**src/rtl/rc4_stream_xor_pkg.sv**
```systemverilog
// Shared types for the RC4 keystream consumer.
// Holds the FSM state set and the byte type.
package rc4_pkg;

  typedef logic [7:0] byte_t;

  typedef enum logic [2:0] {
    IDLE      = 3'd0,
    WAIT_INIT = 3'd1,
    START     = 3'd2,
    DROP      = 3'd3,
    COLLECT   = 3'd4,
    DRAIN     = 3'd5
  } state_e;

  localparam int unsigned STALE_DISCARD = 1;

endpackage

```
**src/rtl/rc4_stream_xor_fifo.sv**
```systemverilog
// Single-clock keystream byte FIFO, depth 2^AW.
// A push into a full FIFO is accepted only when a pop happens in the same cycle.
module rc4_byte_fifo
  import rc4_pkg::*;
#(
  parameter int AW = 4
) (
  input  logic        clk,
  input  logic        rst,
  input  logic        clr,
  input  logic        push,
  input  logic        pop,
  input  byte_t       din,
  output byte_t       dout,
  output logic        full,
  output logic        empty,
  output logic [AW:0] count
);

  localparam logic [AW:0] DEPTH = {1'b1, {AW{1'b0}}};

  byte_t         mem_q [2**AW];
  logic [AW-1:0] wr_q, wr_d;
  logic [AW-1:0] rd_q, rd_d;
  logic [AW:0]   cnt_q, cnt_d;
  logic          do_push;
  logic          do_pop;

  assign empty   = cnt_q == '0;
  assign full    = cnt_q == DEPTH;
  assign do_pop  = pop && !empty;
  assign do_push = push && (!full || do_pop);
  assign dout    = mem_q[rd_q];
  assign count   = cnt_q;

  always_comb begin
    wr_d  = wr_q;
    rd_d  = rd_q;
    cnt_d = cnt_q;
    if (clr) begin
      wr_d  = '0;
      rd_d  = '0;
      cnt_d = '0;
    end else begin
      if (do_push) wr_d = wr_q + 1'b1;
      if (do_pop)  rd_d = rd_q + 1'b1;
      if (do_push && !do_pop) begin
        cnt_d = cnt_q + 1'b1;
      end else if (do_pop && !do_push) begin
        cnt_d = cnt_q - 1'b1;
      end
    end
  end

  always_ff @(posedge clk or negedge rst) begin
    if (!rst) begin
      wr_q  <= '0;
      rd_q  <= '0;
      cnt_q <= '0;
    end else begin
      wr_q  <= wr_d;
      rd_q  <= rd_d;
      cnt_q <= cnt_d;
    end
  end

  always_ff @(posedge clk) begin
    if (do_push && !clr) mem_q[wr_q] <= din;
  end

endmodule

```
**src/rtl/rc4_stream_xor.sv**
```systemverilog
// RC4 keystream consumer: buffers keystream and XORs it onto a byte stream.
// Define RC4_DROP_EN to discard DROP_N bytes after the stale one (RC4-drop[N]).
module rc4_stream_xor
  import rc4_pkg::*;
#(
  parameter int KS_AW = 4,
  parameter int LEN_W = 16
`ifdef RC4_DROP_EN
  ,
  parameter int DROP_N = 256
`endif
) (
  input  logic             clk,
  input  logic             rst,
  input  logic             frame_start,
  input  logic [LEN_W-1:0] frame_len,
  output logic             busy,
  input  logic             ks_init_done,
  output logic             ks_rdy,
  input  logic             ks_valid,
  input  byte_t            ks_byte,
  output logic             ks_done,
  input  logic             in_valid,
  output logic             in_ready,
  input  byte_t            in_data,
  output logic             out_valid,
  input  logic             out_ready,
  output byte_t            out_data,
  output logic             out_last,
  output logic             ks_ovf
);

`ifdef RC4_DROP_EN
  localparam int DROP_W = $clog2(DROP_N + 1);
  logic [DROP_W-1:0] drop_q, drop_d;
`endif

  state_e           state_q, state_d;
  logic [LEN_W-1:0] rem_ks_q, rem_ks_d;
  logic [LEN_W-1:0] rem_dat_q, rem_dat_d;
  logic [1:0]       stale_q, stale_d;
  logic             ks_done_q, ks_done_d;
  logic             ovf_q, ovf_d;
  logic             out_valid_q, out_valid_d;
  logic             out_last_q, out_last_d;
  byte_t            out_data_q, out_data_d;

  logic             dp_act;
  logic             xfer;
  logic             keep;
  logic             ovf_hit;
  logic             fifo_clr;
  logic             fifo_full;
  logic             fifo_empty;
  byte_t            fifo_dout;
  logic [KS_AW:0]   fifo_cnt;
  logic             unused_cnt;

  assign unused_cnt = ^fifo_cnt;

  rc4_byte_fifo #(
    .AW(KS_AW)
  ) u_fifo (
    .clk  (clk),
    .rst  (rst),
    .clr  (fifo_clr),
    .push (keep),
    .pop  (xfer),
    .din  (ks_byte),
    .dout (fifo_dout),
    .full (fifo_full),
    .empty(fifo_empty),
    .count(fifo_cnt)
  );

  assign dp_act   = (state_q == COLLECT) || (state_q == DRAIN);
  assign busy     = state_q != IDLE;
  assign ks_rdy   = state_q == START;
  assign in_ready = dp_act && !fifo_empty
                 && (!out_valid_q || out_ready)
                 && (rem_dat_q != '0);
  assign xfer     = in_valid && in_ready;
  assign keep     = (state_q == COLLECT) && ks_valid;
  assign ovf_hit  = keep && fifo_full && !xfer;
  assign fifo_clr = (state_q == IDLE) && frame_start
                 && (frame_len != '0);

  always_comb begin
    state_d   = state_q;
    rem_ks_d  = rem_ks_q;
    rem_dat_d = rem_dat_q;
    stale_d   = stale_q;
    ks_done_d = 1'b0;
    ovf_d     = ovf_q | ovf_hit;
`ifdef RC4_DROP_EN
    drop_d    = drop_q;
`endif
    unique case (state_q)
      IDLE: begin
        if (fifo_clr) begin
          rem_ks_d  = frame_len;
          rem_dat_d = frame_len;
          stale_d   = 2'(STALE_DISCARD);
          state_d   = WAIT_INIT;
        end
      end
      WAIT_INIT: begin
        if (ks_init_done) state_d = START;
      end
      START: begin
        // leading strobes carry stale generator output
        if (ks_valid) begin
          stale_d = stale_q - 1'b1;
          if (stale_q == 2'd1) begin
`ifdef RC4_DROP_EN
            drop_d  = DROP_W'(DROP_N);
            state_d = (DROP_N == 0) ? COLLECT : DROP;
`else
            state_d = COLLECT;
`endif
          end
        end
      end
      DROP: begin
`ifdef RC4_DROP_EN
        if (ks_valid) begin
          drop_d = drop_q - 1'b1;
          if (drop_q == DROP_W'(1)) state_d = COLLECT;
        end
`endif
      end
      COLLECT: begin
        if (ks_valid) begin
          rem_ks_d = rem_ks_q - 1'b1;
          if (rem_ks_q == LEN_W'(1)) begin
            ks_done_d = 1'b1;
            state_d   = DRAIN;
          end
        end
      end
      DRAIN: begin
        if (rem_dat_q == '0 && !out_valid_q) state_d = IDLE;
      end
      default: state_d = IDLE;
    endcase
    if (xfer) rem_dat_d = rem_dat_q - 1'b1;
  end

  always_comb begin
    out_valid_d = out_valid_q;
    out_data_d  = out_data_q;
    out_last_d  = out_last_q;
    if (xfer) begin
      out_valid_d = 1'b1;
      out_data_d  = in_data ^ fifo_dout;
      out_last_d  = rem_dat_q == LEN_W'(1);
    end else if (out_ready) begin
      out_valid_d = 1'b0;
      out_last_d  = 1'b0;
    end
  end

  always_ff @(posedge clk or negedge rst) begin
    if (!rst) begin
      state_q     <= IDLE;
      rem_ks_q    <= '0;
      rem_dat_q   <= '0;
      stale_q     <= '0;
      ks_done_q   <= 1'b0;
      ovf_q       <= 1'b0;
      out_valid_q <= 1'b0;
      out_last_q  <= 1'b0;
      out_data_q  <= '0;
    end else begin
      state_q     <= state_d;
      rem_ks_q    <= rem_ks_d;
      rem_dat_q   <= rem_dat_d;
      stale_q     <= stale_d;
      ks_done_q   <= ks_done_d;
      ovf_q       <= ovf_d;
      out_valid_q <= out_valid_d;
      out_last_q  <= out_last_d;
      out_data_q  <= out_data_d;
    end
  end

`ifdef RC4_DROP_EN
  always_ff @(posedge clk or negedge rst) begin
    if (!rst) drop_q <= '0;
    else      drop_q <= drop_d;
  end
`endif

  assign ks_done   = ks_done_q;
  assign ks_ovf    = ovf_q;
  assign out_valid = out_valid_q;
  assign out_last  = out_last_q;
  assign out_data  = out_data_q;

endmodule

```
**config.mk**
```make
export PLATFORM = asap7
export DESIGN_NAME = rc4_stream_xor
export DESIGN_NICKNAME = d
export VERILOG_FILES = /design/src/rtl/rc4_stream_xor_pkg.sv /design/src/rtl/rc4_stream_xor_fifo.sv /design/src/rtl/rc4_stream_xor.sv
export SDC_FILE = /design/constraint.sdc
export NUM_CORES = 1
export LEC_CHECK = 0
export BUFFER_PORTS_ARGS = -buffer_cell BUFx4_ASAP7_75t_R
export CORE_AREA = 2.5 2.5 20.9 15.6
export CORNER = TC
export DETAILED_ROUTE_END_ITERATION = 8
export DIE_AREA = 0 0 23.4 18.1
export GPL_TIMING_DRIVEN = 1
export PLACE_DENSITY = 0.85
export SLEW_MARGIN = 20
export SYNTH_ARGS = -nofsm -noshare
export SYNTH_HDL_FRONTEND = slang
export SYNTH_SLANG_ARGS = --single-unit
```
**constraint.sdc**
```tcl
# times in ps, capacitances in fF
create_clock -name clk -period 739 [get_ports clk]
set_clock_uncertainty 20 [all_clocks]
set_input_delay 147.8 -clock clk [delete_from_list [all_inputs] [get_ports clk]]
set_output_delay 147.8 -clock clk [all_outputs]
set_load 10 [all_outputs]
```
==> results of run 1 <==
[power breakdown]
group	total, W	switching, W	internal (W)
Sequential	0.000639	0.000119	0.000519
Combinational	0.000720	0.000339	0.000381
Clock	0.000274	0.000113	0.000161
Total	0.00163	0.000571	0.00106
[worst paths after layout]
check                                  endpoint  slack (ps)    startpoint
worst min register to register      rem_ks_q[9]          37   rem_ks_q[9]
max in group asynchronous       u_fifo.count[2]         577           rst
worst min-delay path                rem_ks_q[9]          37   rem_ks_q[9]
worst max-delay path                   in_ready         185  rem_dat_q[0]
worst max register to register    rem_dat_q[10]         237  rem_dat_q[0]
min in group asynchronous           rem_ks_q[6]          61           rst
[state kept, by name, summed over array words and instances (netlist names)]
name	flops
rem_ks_q	16
out_valid	1
out_data	8
ks_done	1
stale_q	2
state_q	3
out_last	1
u_fifo.rd_q	4
u_fifo.wr_q	4
u_fifo.mem_q	128
u_fifo.count	5
ks_ovf	1
rem_dat_q	16
[layer usage]
| metal | vias to the layer above | GRT usage |
|---|---|---|
| M1 | 3958 | - |
| M2 | 5675 | 0.224 |
| M3 | 833 | 0.145 |
| M4 | 84 | 0.0242 |
| M5 | 2 | 0.0176 |
| M6 | 0 | 0 |
| M7 | - | 0 |
[logic make-up (layout without fill, tap and decap cells)]
logic type,count (synthesis),in the layout
xor gates and xnor gates,3,3
buffers and inverters,218,217
DFF,190,190
AOI/OAI and AO/OA,328,328
and+or+nand+nor,403,403
adders and majority gates,2,2
other,1,62
[metrics by stage]
step / instances / hold WS [ps]
after floorplan: 1206 / 34.5
after CTS: 1299 / 36.7
after global placement: 1269 / 36.6
final: 1299 / 36.9
after global routing: 1299 / 38.4
after detailed placement: 1269 / 37.0
[final cells by class]
type | count | share of cell area
tie | 62 | 0.0171
clock buffer | 26 | 0.0353
clock inverter | 4 | 0.00359
tap | 94 | 0.0173
sequential | 190 | 0.384
inverter | 126 | 0.0347
timing repair buffer | 61 | 0.0385
multi-input combinational | 736 | 0.470
[cell usage in the layout, fill, tap and decap left out, types with 3 or more instances in the layout]
master and n:
DFFASRHQNx1 62, XNOR2x2 3, BUFx3 8, OR5x1 18, NOR2x1 9, DFFHQNx1 128, OR3x1 55, TIEHIx1 62
AO21x1 32, OA211x2 70, AO22x1 5, AOI22x1 7, BUFx10 19, OA21x2 146, BUFx4 54, INVx1 126
AND3x1 44, AO31x2 8, BUFx24 3, AND2x2 22, AO221x1 3, OA22x2 4, AOI21x1 11, NAND2x1 212
OR4x1 10, OR2x2 8, AND5x1 8, OAI21x1 23, AO222x2 4, AO32x1 9, AND4x1 15
==> flow_metrics.env, run 1 <==
export IMPL_status="finished clean"
export IMPL_total_power_w=0.00163
export IMPL_rsz0062_at_grt="false"
export IMPL_wl_per_cell_um=2.33
export IMPL_crit_required_ps=571
export IMPL_worstSetupPathType="reg2out"
export IMPL_wl_m2_um=1190
export IMPL_viasPerCell=8.12
export IMPL_routabilityCongestion=0.590
export IMPL_cts_sinks=190
export IMPL_yosysSeqAreaShare=0.400
export IMPL_yosys_area_top_type_share=0.245
export IMPL_synth_distinct_cells=40
export IMPL_yosys_cell_count_top_type="NAND2x1"
export IMPL_cp_cell_sequence="AND4x1 > AND4x1 > OR4x1 > INVx1 > BUFx4"
export IMPL_drv_cap=0
export IMPL_routed_wl_um=3030
export IMPL_multi_input_area_um2=74.5
export IMPL_start_kind="flop"
export IMPL_crit_family="simple AND/OR/NAND/NOR gates"
export IMPL_crit_fanout=10
export IMPL_drive_gt1_frac=0.299
export IMPL_ys_warnings_count=1
export IMPL_cts_root_buf="BUFx4"
export IMPL_die_x_um=23.4
export IMPL_dr_pass1_iters=4
export IMPL_area_delta_synth_final_pct=4.31
export IMPL_h_tree_depth=4
export IMPL_cts_setup_buffers=0
export IMPL_async_reset_ff_frac=0.326
export IMPL_antenna_cells=0
export IMPL_nFillCells=1168
export IMPL_stdcell_area_um2=159
export IMPL_wl_m4_um=463
export IMPL_min_path_type="reg2reg"
export IMPL_synth_top_cell_by_area="DFFHQNx1"
export IMPL_tightest_slew_ps=226
export IMPL_regArea_um2=60.8
export IMPL_synth_compound_area_frac=0.245
export IMPL_syn_area_um2=152
export IMPL_synth_fa_ha_area_frac=0.00221
export IMPL_finalCritPeriodShare=0.749
export IMPL_path_buf_inv=2
export IMPL_hold_buffers=0
export IMPL_cts_max_path_buffers=2
export IMPL_drtIter0Drc=324
export IMPL_place_port_buffers=53
export IMPL_synth_comb_area_leader="compound AO/OA/AOI/OAI gates"
export IMPL_fin_ws_ps=185
export IMPL_slew_viol_final=0
export IMPL_drtAntennaViolNets=0
export IMPL_layout_nets=1234
export IMPL_ios=54
export IMPL_wl_m3_um=1290
export IMPL_min_path_cells=1
export IMPL_synthTopCellsByArea="DFFHQNx1 25%, DFFASRHQNx1 15%, NAND2x1 12%"
export IMPL_p_leak_nw=124
export IMPL_ctsResizeCount=0
export IMPL_cts_tree="built"
export IMPL_final_hold_violation_count=0
export IMPL_start_util=0.653
export IMPL_critical_path_slowest_cell="AND4x1"
export IMPL_critical_path_arrival_ps=386
export IMPL_grt_pass1_vias=8903
export IMPL_clkTransAtPathRegs_ps=18
export IMPL_ir_drop_v=0.00448
export IMPL_synth_flop_cell="DFFHQNx1"
export IMPL_finalSetupViolations=0
export IMPL_dp_final_hpwl_um=2030
export IMPL_netlist_instances=1145
export IMPL_synthTopCellsByCount="212 x NAND2x1, 146 x OA21x2, 128 x DFFHQNx1"
export IMPL_die_area_um2=424
export IMPL_synth_area_per_cell_um2=0.133
export IMPL_placed_area_um2=152
export IMPL_final_core_util=0.681
export IMPL_fin_crit_ps=554
export IMPL_setup_tns_ps=0
export IMPL_globalRouteTotalUtil=0.0842
export IMPL_grt_max_degree=73
export IMPL_numCtsBuffers=17
export IMPL_grt_ovfl_total=0
export IMPL_post_place_ws_ps=216
export IMPL_worstSetupEndpointType="primary output"
export IMPL_die_h_um=18.1
export IMPL_reg2reg_depth=7
export IMPL_synthSimpleGateAreaFrac=0.240
export IMPL_synth_xor_area_frac=0.00316
export IMPL_cpMostUsedCell="AND4x1"
export IMPL_grt_pass1_wl_um=4670
export IMPL_fmax_mhz=1810
export IMPL_clk_latency_ps=89
export IMPL_rows=47
export IMPL_drc=0
export IMPL_num_vias=10600
export IMPL_p_per_area_mw_per_mm2=10300
export IMPL_cpPeakStageDelay_ps=77
export IMPL_core_area_um2=233
export IMPL_synth_ff_latch_count=190
export IMPL_slew_headroom=0.294
export IMPL_cp_num_cells=5
Note: power is estimated with default switching activity, not from simulation.
==> run 2, diff against run 1 <==
--- a/config.mk
+++ b/config.mk
@@ -6,12 +6,12 @@
 export NUM_CORES = 1
 export LEC_CHECK = 0
 export BUFFER_PORTS_ARGS = -buffer_cell BUFx4_ASAP7_75t_R
-export CORE_AREA = 2.5 2.5 20.9 15.6
+export CORE_AREA = 2.5 2.5 21.4 16
 export CORNER = TC
 export DETAILED_ROUTE_END_ITERATION = 8
-export DIE_AREA = 0 0 23.4 18.1
+export DIE_AREA = 0 0 23.9 18.5
 export GPL_TIMING_DRIVEN = 1
-export PLACE_DENSITY = 0.85
+export PLACE_DENSITY = 0.81
 export SLEW_MARGIN = 20
 export SYNTH_ARGS = -nofsm -noshare
 export SYNTH_HDL_FRONTEND = slang
==> constraint.sdc (replaced) <==
# times in ps, capacitances in fF
create_clock -name clk -period 520 [get_ports clk]
set_clock_uncertainty 20 [all_clocks]
set_input_delay 104 -clock clk [delete_from_list [all_inputs] [get_ports clk]]
set_output_delay 104 -clock clk [all_outputs]
set_load 10 [all_outputs]
==> run 2 against run 1 <==
Combinational power increased by 47%. Sequential power is 40% higher. Core utilization down 3.5 points. Sequential share of layout area fell by 0.59 points. Count of clock-buffer cells in the layout is 3 lower. Register-to-register slack worse by 170 ps. Critical endpoint unchanged. Largest power group unchanged.
==> flow_metrics.env, run 2 (synthesis results as in run 1) <==
export IMPL_die_x_um=23.9
export IMPL_p_per_area_mw_per_mm2=14500
export IMPL_reg2reg_from="u_fifo.count[2]"
export IMPL_cts_tree="built"
export IMPL_reg_top3="u_fifo.mem_q: 128 flops, rem_dat_q: 16 flops, rem_ks_q: 16 flops"
export IMPL_placed_area_um2=154
export IMPL_dp_final_hpwl_um=2050
export IMPL_drtAntennaViolNets=0
export IMPL_drive_gt1_frac=0.311
export IMPL_grt_max_degree=126
export IMPL_drtIter0Drc=232
export IMPL_status="finished clean"
export IMPL_routed_wl_um=3010
export IMPL_cts_setup_buffers=0
export IMPL_wl_per_cell_um=2.27
export IMPL_crit_start="rem_dat_q[4]"
export IMPL_final_cells=1325
export IMPL_routabilityCongestion=0.584
export IMPL_h_tree_depth=4
export IMPL_reg2reg_depth=9
export IMPL_numCtsBuffers=17
export IMPL_cts_root_buf="BUFx4"
export IMPL_clkTransAtPathRegs_ps=19
export IMPL_cts_max_path_buffers=2
export IMPL_worstSetupPathType="reg2out"
export IMPL_rows=49
export IMPL_ir_drop_v=0.00475
export IMPL_setup_tns_ps=0
export IMPL_p_leak_nw=129
export IMPL_clk_latency_ps=88
export IMPL_finalSetupViolations=0
export IMPL_crit_required_ps=396
export IMPL_die_area_um2=442
export IMPL_place_port_buffers=53
export IMPL_num_vias=10500
export IMPL_fin_crit_ps=475
export IMPL_post_place_ws_ps=42.7
export IMPL_layout_nets=1255
export IMPL_viasPerCell=7.93
export IMPL_rsz0062_at_grt="false"
export IMPL_crit_fanout=7
export IMPL_start_kind="flop"
export IMPL_drc=0
export IMPL_start_util=0.610
export IMPL_cts_sinks=190
export IMPL_slew_viol_final=0
export IMPL_fmax_mhz=2110
export IMPL_finalCritPeriodShare=0.913
export IMPL_dr_pass1_iters=4
export IMPL_die_h_um=18.5
export IMPL_min_path_type="in2async"
export IMPL_worstSetupEndpointType="primary output"
export IMPL_final_cell_mix="212 x NAND2x1, 146 x OA21x2, 128 x DFFHQNx1"
export IMPL_globalRouteTotalUtil=0.0814
export IMPL_drv_cap=0
export IMPL_final_hold_violation_count=0
export IMPL_tightest_slew_ps=211
export IMPL_critical_path_arrival_ps=351
export IMPL_antenna_cells=0
export IMPL_grt_pass1_vias=9244
export IMPL_final_common_cell="NAND2x1"
export IMPL_ios=54
export IMPL_ctsResizeCount=0
export IMPL_fin_ws_ps=45.3
export IMPL_largest_reg_flops=128
export IMPL_grt_ovfl_total=0
export IMPL_place_inst=1292
export IMPL_hold_buffers=0
export IMPL_grt_pass1_wl_um=4700
export IMPL_core_area_um2=249
export IMPL_stdcell_area_um2=161
export IMPL_slew_headroom=0.342
export IMPL_area_delta_synth_final_pct=5.94
export IMPL_largest_register="u_fifo.mem_q"
==> run 2: cell count changes in the layout (fill, tap and decap cells not counted), moves of 2 or more <==
cell    delta
BUFx3     +17
BUFx10     -2
BUFx24     +2
BUFx6f     +2
INVx5      +2
INVx6      +2
==> run 2: where the power goes <==
part | leakage (nW) | internal [W] | switching, W | total (W)
registers | 40.1 | 0.000738 | 0.000159 | 0.000897
clock network | 8.68 | 0.000215 | 0.000168 | 0.000383
logic | 80.2 | 0.000566 | 0.000497 | 0.00106
==> run 2: through the flow <==
stage	utilization	total power (W)	hold WS [ps]
6_report	0.646	0.00234	12.7
3_5_place_dp	0.619	0.00195	39.2
5_1_grt	0.646	0.00242	17.2
3_3_place_gp	0.619	0.00193	37.6
4_1_cts	0.643	0.00232	22.4
2_1_floorplan	-	0.00186	34.5
==> run 2: path summary, 6_finish.rpt <==
| check | endpoint | slack, ps |
|---|---|---|
| worst max-delay path | in_ready | 45 |
| worst min-delay path | rem_ks_q[8] | 13 |
| worst max register to register | u_fifo.count[3] | 63 |
| worst min register to register | rem_ks_q[9] | 39 |
| max in group asynchronous | state_q[2] | 401 |
| min in group clk | rem_ks_q[5] | 26 |
==> run 2: layer usage <==
metal	global-route usage	wire length, um
M2	0.210	1200
M3	0.143	1300
M4	0.0247	413
M5	0.0206	96
M6	0	0
M7	0	0
==> run 2: worst max-delay path, cell delays in order (launching register included) <==
cell         delay, ps
DFFASRHQNx1         71
AND4x1              55
AND4x1              64
OR4x1               26
INVx1                8
BUFx4               35
==> run 2: final cells by class <==
| type | count | area [um^2] |
|---|---|---|
| fill | 1281 | 88.3 |
| clock buffer | 23 | 5.12 |
| inverter | 126 | 5.51 |
| sequential | 190 | 60.8 |
| tap | 98 | 2.86 |
| tie | 62 | 2.71 |
| timing repair buffer | 82 | 8.76 |
| clock inverter | 8 | 0.758 |
| multi-input combinational | 736 | 74.5 |
==> run 3, diff against run 2 <==
--- a/config.mk
+++ b/config.mk
@@ -6,12 +6,11 @@
 export NUM_CORES = 1
 export LEC_CHECK = 0
 export BUFFER_PORTS_ARGS = -buffer_cell BUFx4_ASAP7_75t_R
-export CORE_AREA = 2.5 2.5 21.4 16
+export CORE_AREA = 2.5 2.5 25.7 19
 export CORNER = TC
 export DETAILED_ROUTE_END_ITERATION = 8
-export DIE_AREA = 0 0 23.9 18.5
+export DIE_AREA = 0 0 28.2 21.5
 export GPL_TIMING_DRIVEN = 1
-export PLACE_DENSITY = 0.81
 export SLEW_MARGIN = 20
 export SYNTH_ARGS = -nofsm -noshare
 export SYNTH_HDL_FRONTEND = slang
==> run 3 against run 2 <==
Via count up 0.56%. Maximum frequency is 0.99% higher. Die area is 37% higher. Cell area is 0.72% higher. Critical endpoint unchanged.
==> flow_metrics.env, run 3 (synthesis results as in run 1) <==
export IMPL_status="finished clean"
export IMPL_rsz0062_at_grt="false"
export IMPL_cts_tree="built"
export IMPL_clk_latency_ps=82
export IMPL_viasPerCell=7.83
export IMPL_wl_per_cell_um=2.39
export IMPL_reg_top3="u_fifo.mem_q: 128 flops, rem_dat_q: 16 flops, rem_ks_q: 16 flops"
export IMPL_routed_wl_um=3220
export IMPL_largest_reg_flops=128
export IMPL_cp_cell_sequence="AND4x1 > AND4x1 > OR4x1 > INVx1 > BUFx4"
export IMPL_worstSetupPathType="reg2out"
export IMPL_dr_pass1_iters=4
export IMPL_p_leak_nw=130
export IMPL_place_port_buffers=53
export IMPL_largest_register="u_fifo.mem_q"
export IMPL_layout_nets=1256
export IMPL_finalCritPeriodShare=0.904
export IMPL_p_per_area_mw_per_mm2=14700
export IMPL_slew_headroom=0.353
export IMPL_reg2reg_depth=6
export IMPL_drc=0
export IMPL_drtAntennaViolNets=0
export IMPL_start_util=0.406
export IMPL_use_m2=0.177
export IMPL_total_power_w=0.00238
export IMPL_final_hold_violation_count=0
export IMPL_start_kind="flop"
export IMPL_slew_viol_final=0
export IMPL_grt_ovfl_total=0
export IMPL_reg2reg_slack_ps=65
export IMPL_drive_gt1_frac=0.312
export IMPL_final_common_cell="NAND2x1"
export IMPL_worstReg2RegEnd="u_fifo.mem_q[15][0]"
export IMPL_cts_sinks=190
export IMPL_min_path_type="in2async"
export IMPL_drtIter0Drc=259
export IMPL_area_delta_synth_final_pct=6.70
export IMPL_core_area_um2=374
export IMPL_clkTransAtPathRegs_ps=14
export IMPL_grt_pass1_wl_um=4880
export IMPL_drv_cap=0
export IMPL_grt_m4_usage=0.0193
export IMPL_tightest_slew_ps=207
export IMPL_die_x_um=28.2
export IMPL_crit_fanout=7
export IMPL_nFillCells=1848
export IMPL_multi_input_area_um2=74.5
export IMPL_num_vias=10600
export IMPL_h_tree_depth=4
export IMPL_critical_path_slowest_cell="DFFASRHQNx1"
export IMPL_fmax_mhz=2130
export IMPL_final_cells=1349
export IMPL_die_area_um2=606
export IMPL_hold_buffers=0
export IMPL_cpMostUsedCell="AND4x1"
export IMPL_cts_setup_buffers=0
export IMPL_rows=60
export IMPL_ctsResizeCount=0
export IMPL_fin_ws_ps=50.0
export IMPL_cts_max_path_buffers=2
export IMPL_dp_final_hpwl_um=2230
export IMPL_die_h_um=21.5
export IMPL_critical_path_arrival_ps=346
export IMPL_numCtsBuffers=17
export IMPL_setup_tns_ps=0
export IMPL_final_cell_mix="212 x NAND2x1, 146 x OA21x2, 128 x DFFHQNx1"
export IMPL_reg2reg_from="u_fifo.count[2]"
export IMPL_holdWs_ps=22.1
export IMPL_post_place_ws_ps=52.2
export IMPL_grt_busiest_layer="M2"
export IMPL_cts_root_buf="BUFx8"
export IMPL_regArea_um2=60.8
export IMPL_place_inst=1317
export IMPL_worstSetupEndpointType="primary output"
export IMPL_ir_drop_v=0.00457
export IMPL_grt_max_degree=94
export IMPL_finalSetupViolations=0
export IMPL_grt_pass1_vias=8835
export IMPL_ios=54
export IMPL_fin_crit_ps=470
export IMPL_crit_required_ps=396
export IMPL_grtUsagem3=0.0999
export IMPL_cpPeakStageDelay_ps=70
export IMPL_antenna_cells=0
export IMPL_globalRouteTotalUtil=0.0629
export IMPL_routabilityCongestion=0.546
run 3: report_power, final:
| part | total [W] | switching [W] | internal [W] |
|---|---|---|---|
| sequential | 0.000900 | 0.000159 | 0.000741 |
| combinational | 0.00104 | 0.000491 | 0.000552 |
| clock | 0.000435 | 0.000186 | 0.000249 |
run 3: how the worst max path moves through the flow:
stage	start	to
detailed placement	out_ready	rem_dat_q[4]
global route	rem_dat_q[6]	in_ready
floorplan	out_ready	u_fifo.count[3]
CTS	rem_dat_q[6]	in_ready
finish	rem_dat_q[6]	in_ready
global placement	out_ready	rem_dat_q[4]
run 3: per-layer routing:
metal	routed length [um]	share of wire
M2	1570	0.49
M3	1290	0.40
M4	274	0.085
M5	87	0.027
M6	0	0
M7	0	0
run 3: metrics by stage:
stage          utilization  cell area, um^2
6_report             0.433              162
5_1_grt              0.433              162
3_5_place_dp         0.415              155
2_1_floorplan            -              155
4_1_cts              0.433              162
3_3_place_gp         0.415              155
run 3: area by class of cell:
cell class	count	share of cell area
Multi-Input combinational cell	736	0.459
Sequential cell	190	0.375
Timing Repair Buffer	83	0.0510
Clock buffer	21	0.0364
Inverter	126	0.0340
Tap cell	120	0.0216
Tie cell	62	0.0167
Clock inverter	11	0.00611
run 3: critical path: cells and delay by family (launching register included):
kind	cells	cell delay, ps
buf+inv	2	43
flops	1	70
simple gates	3	148
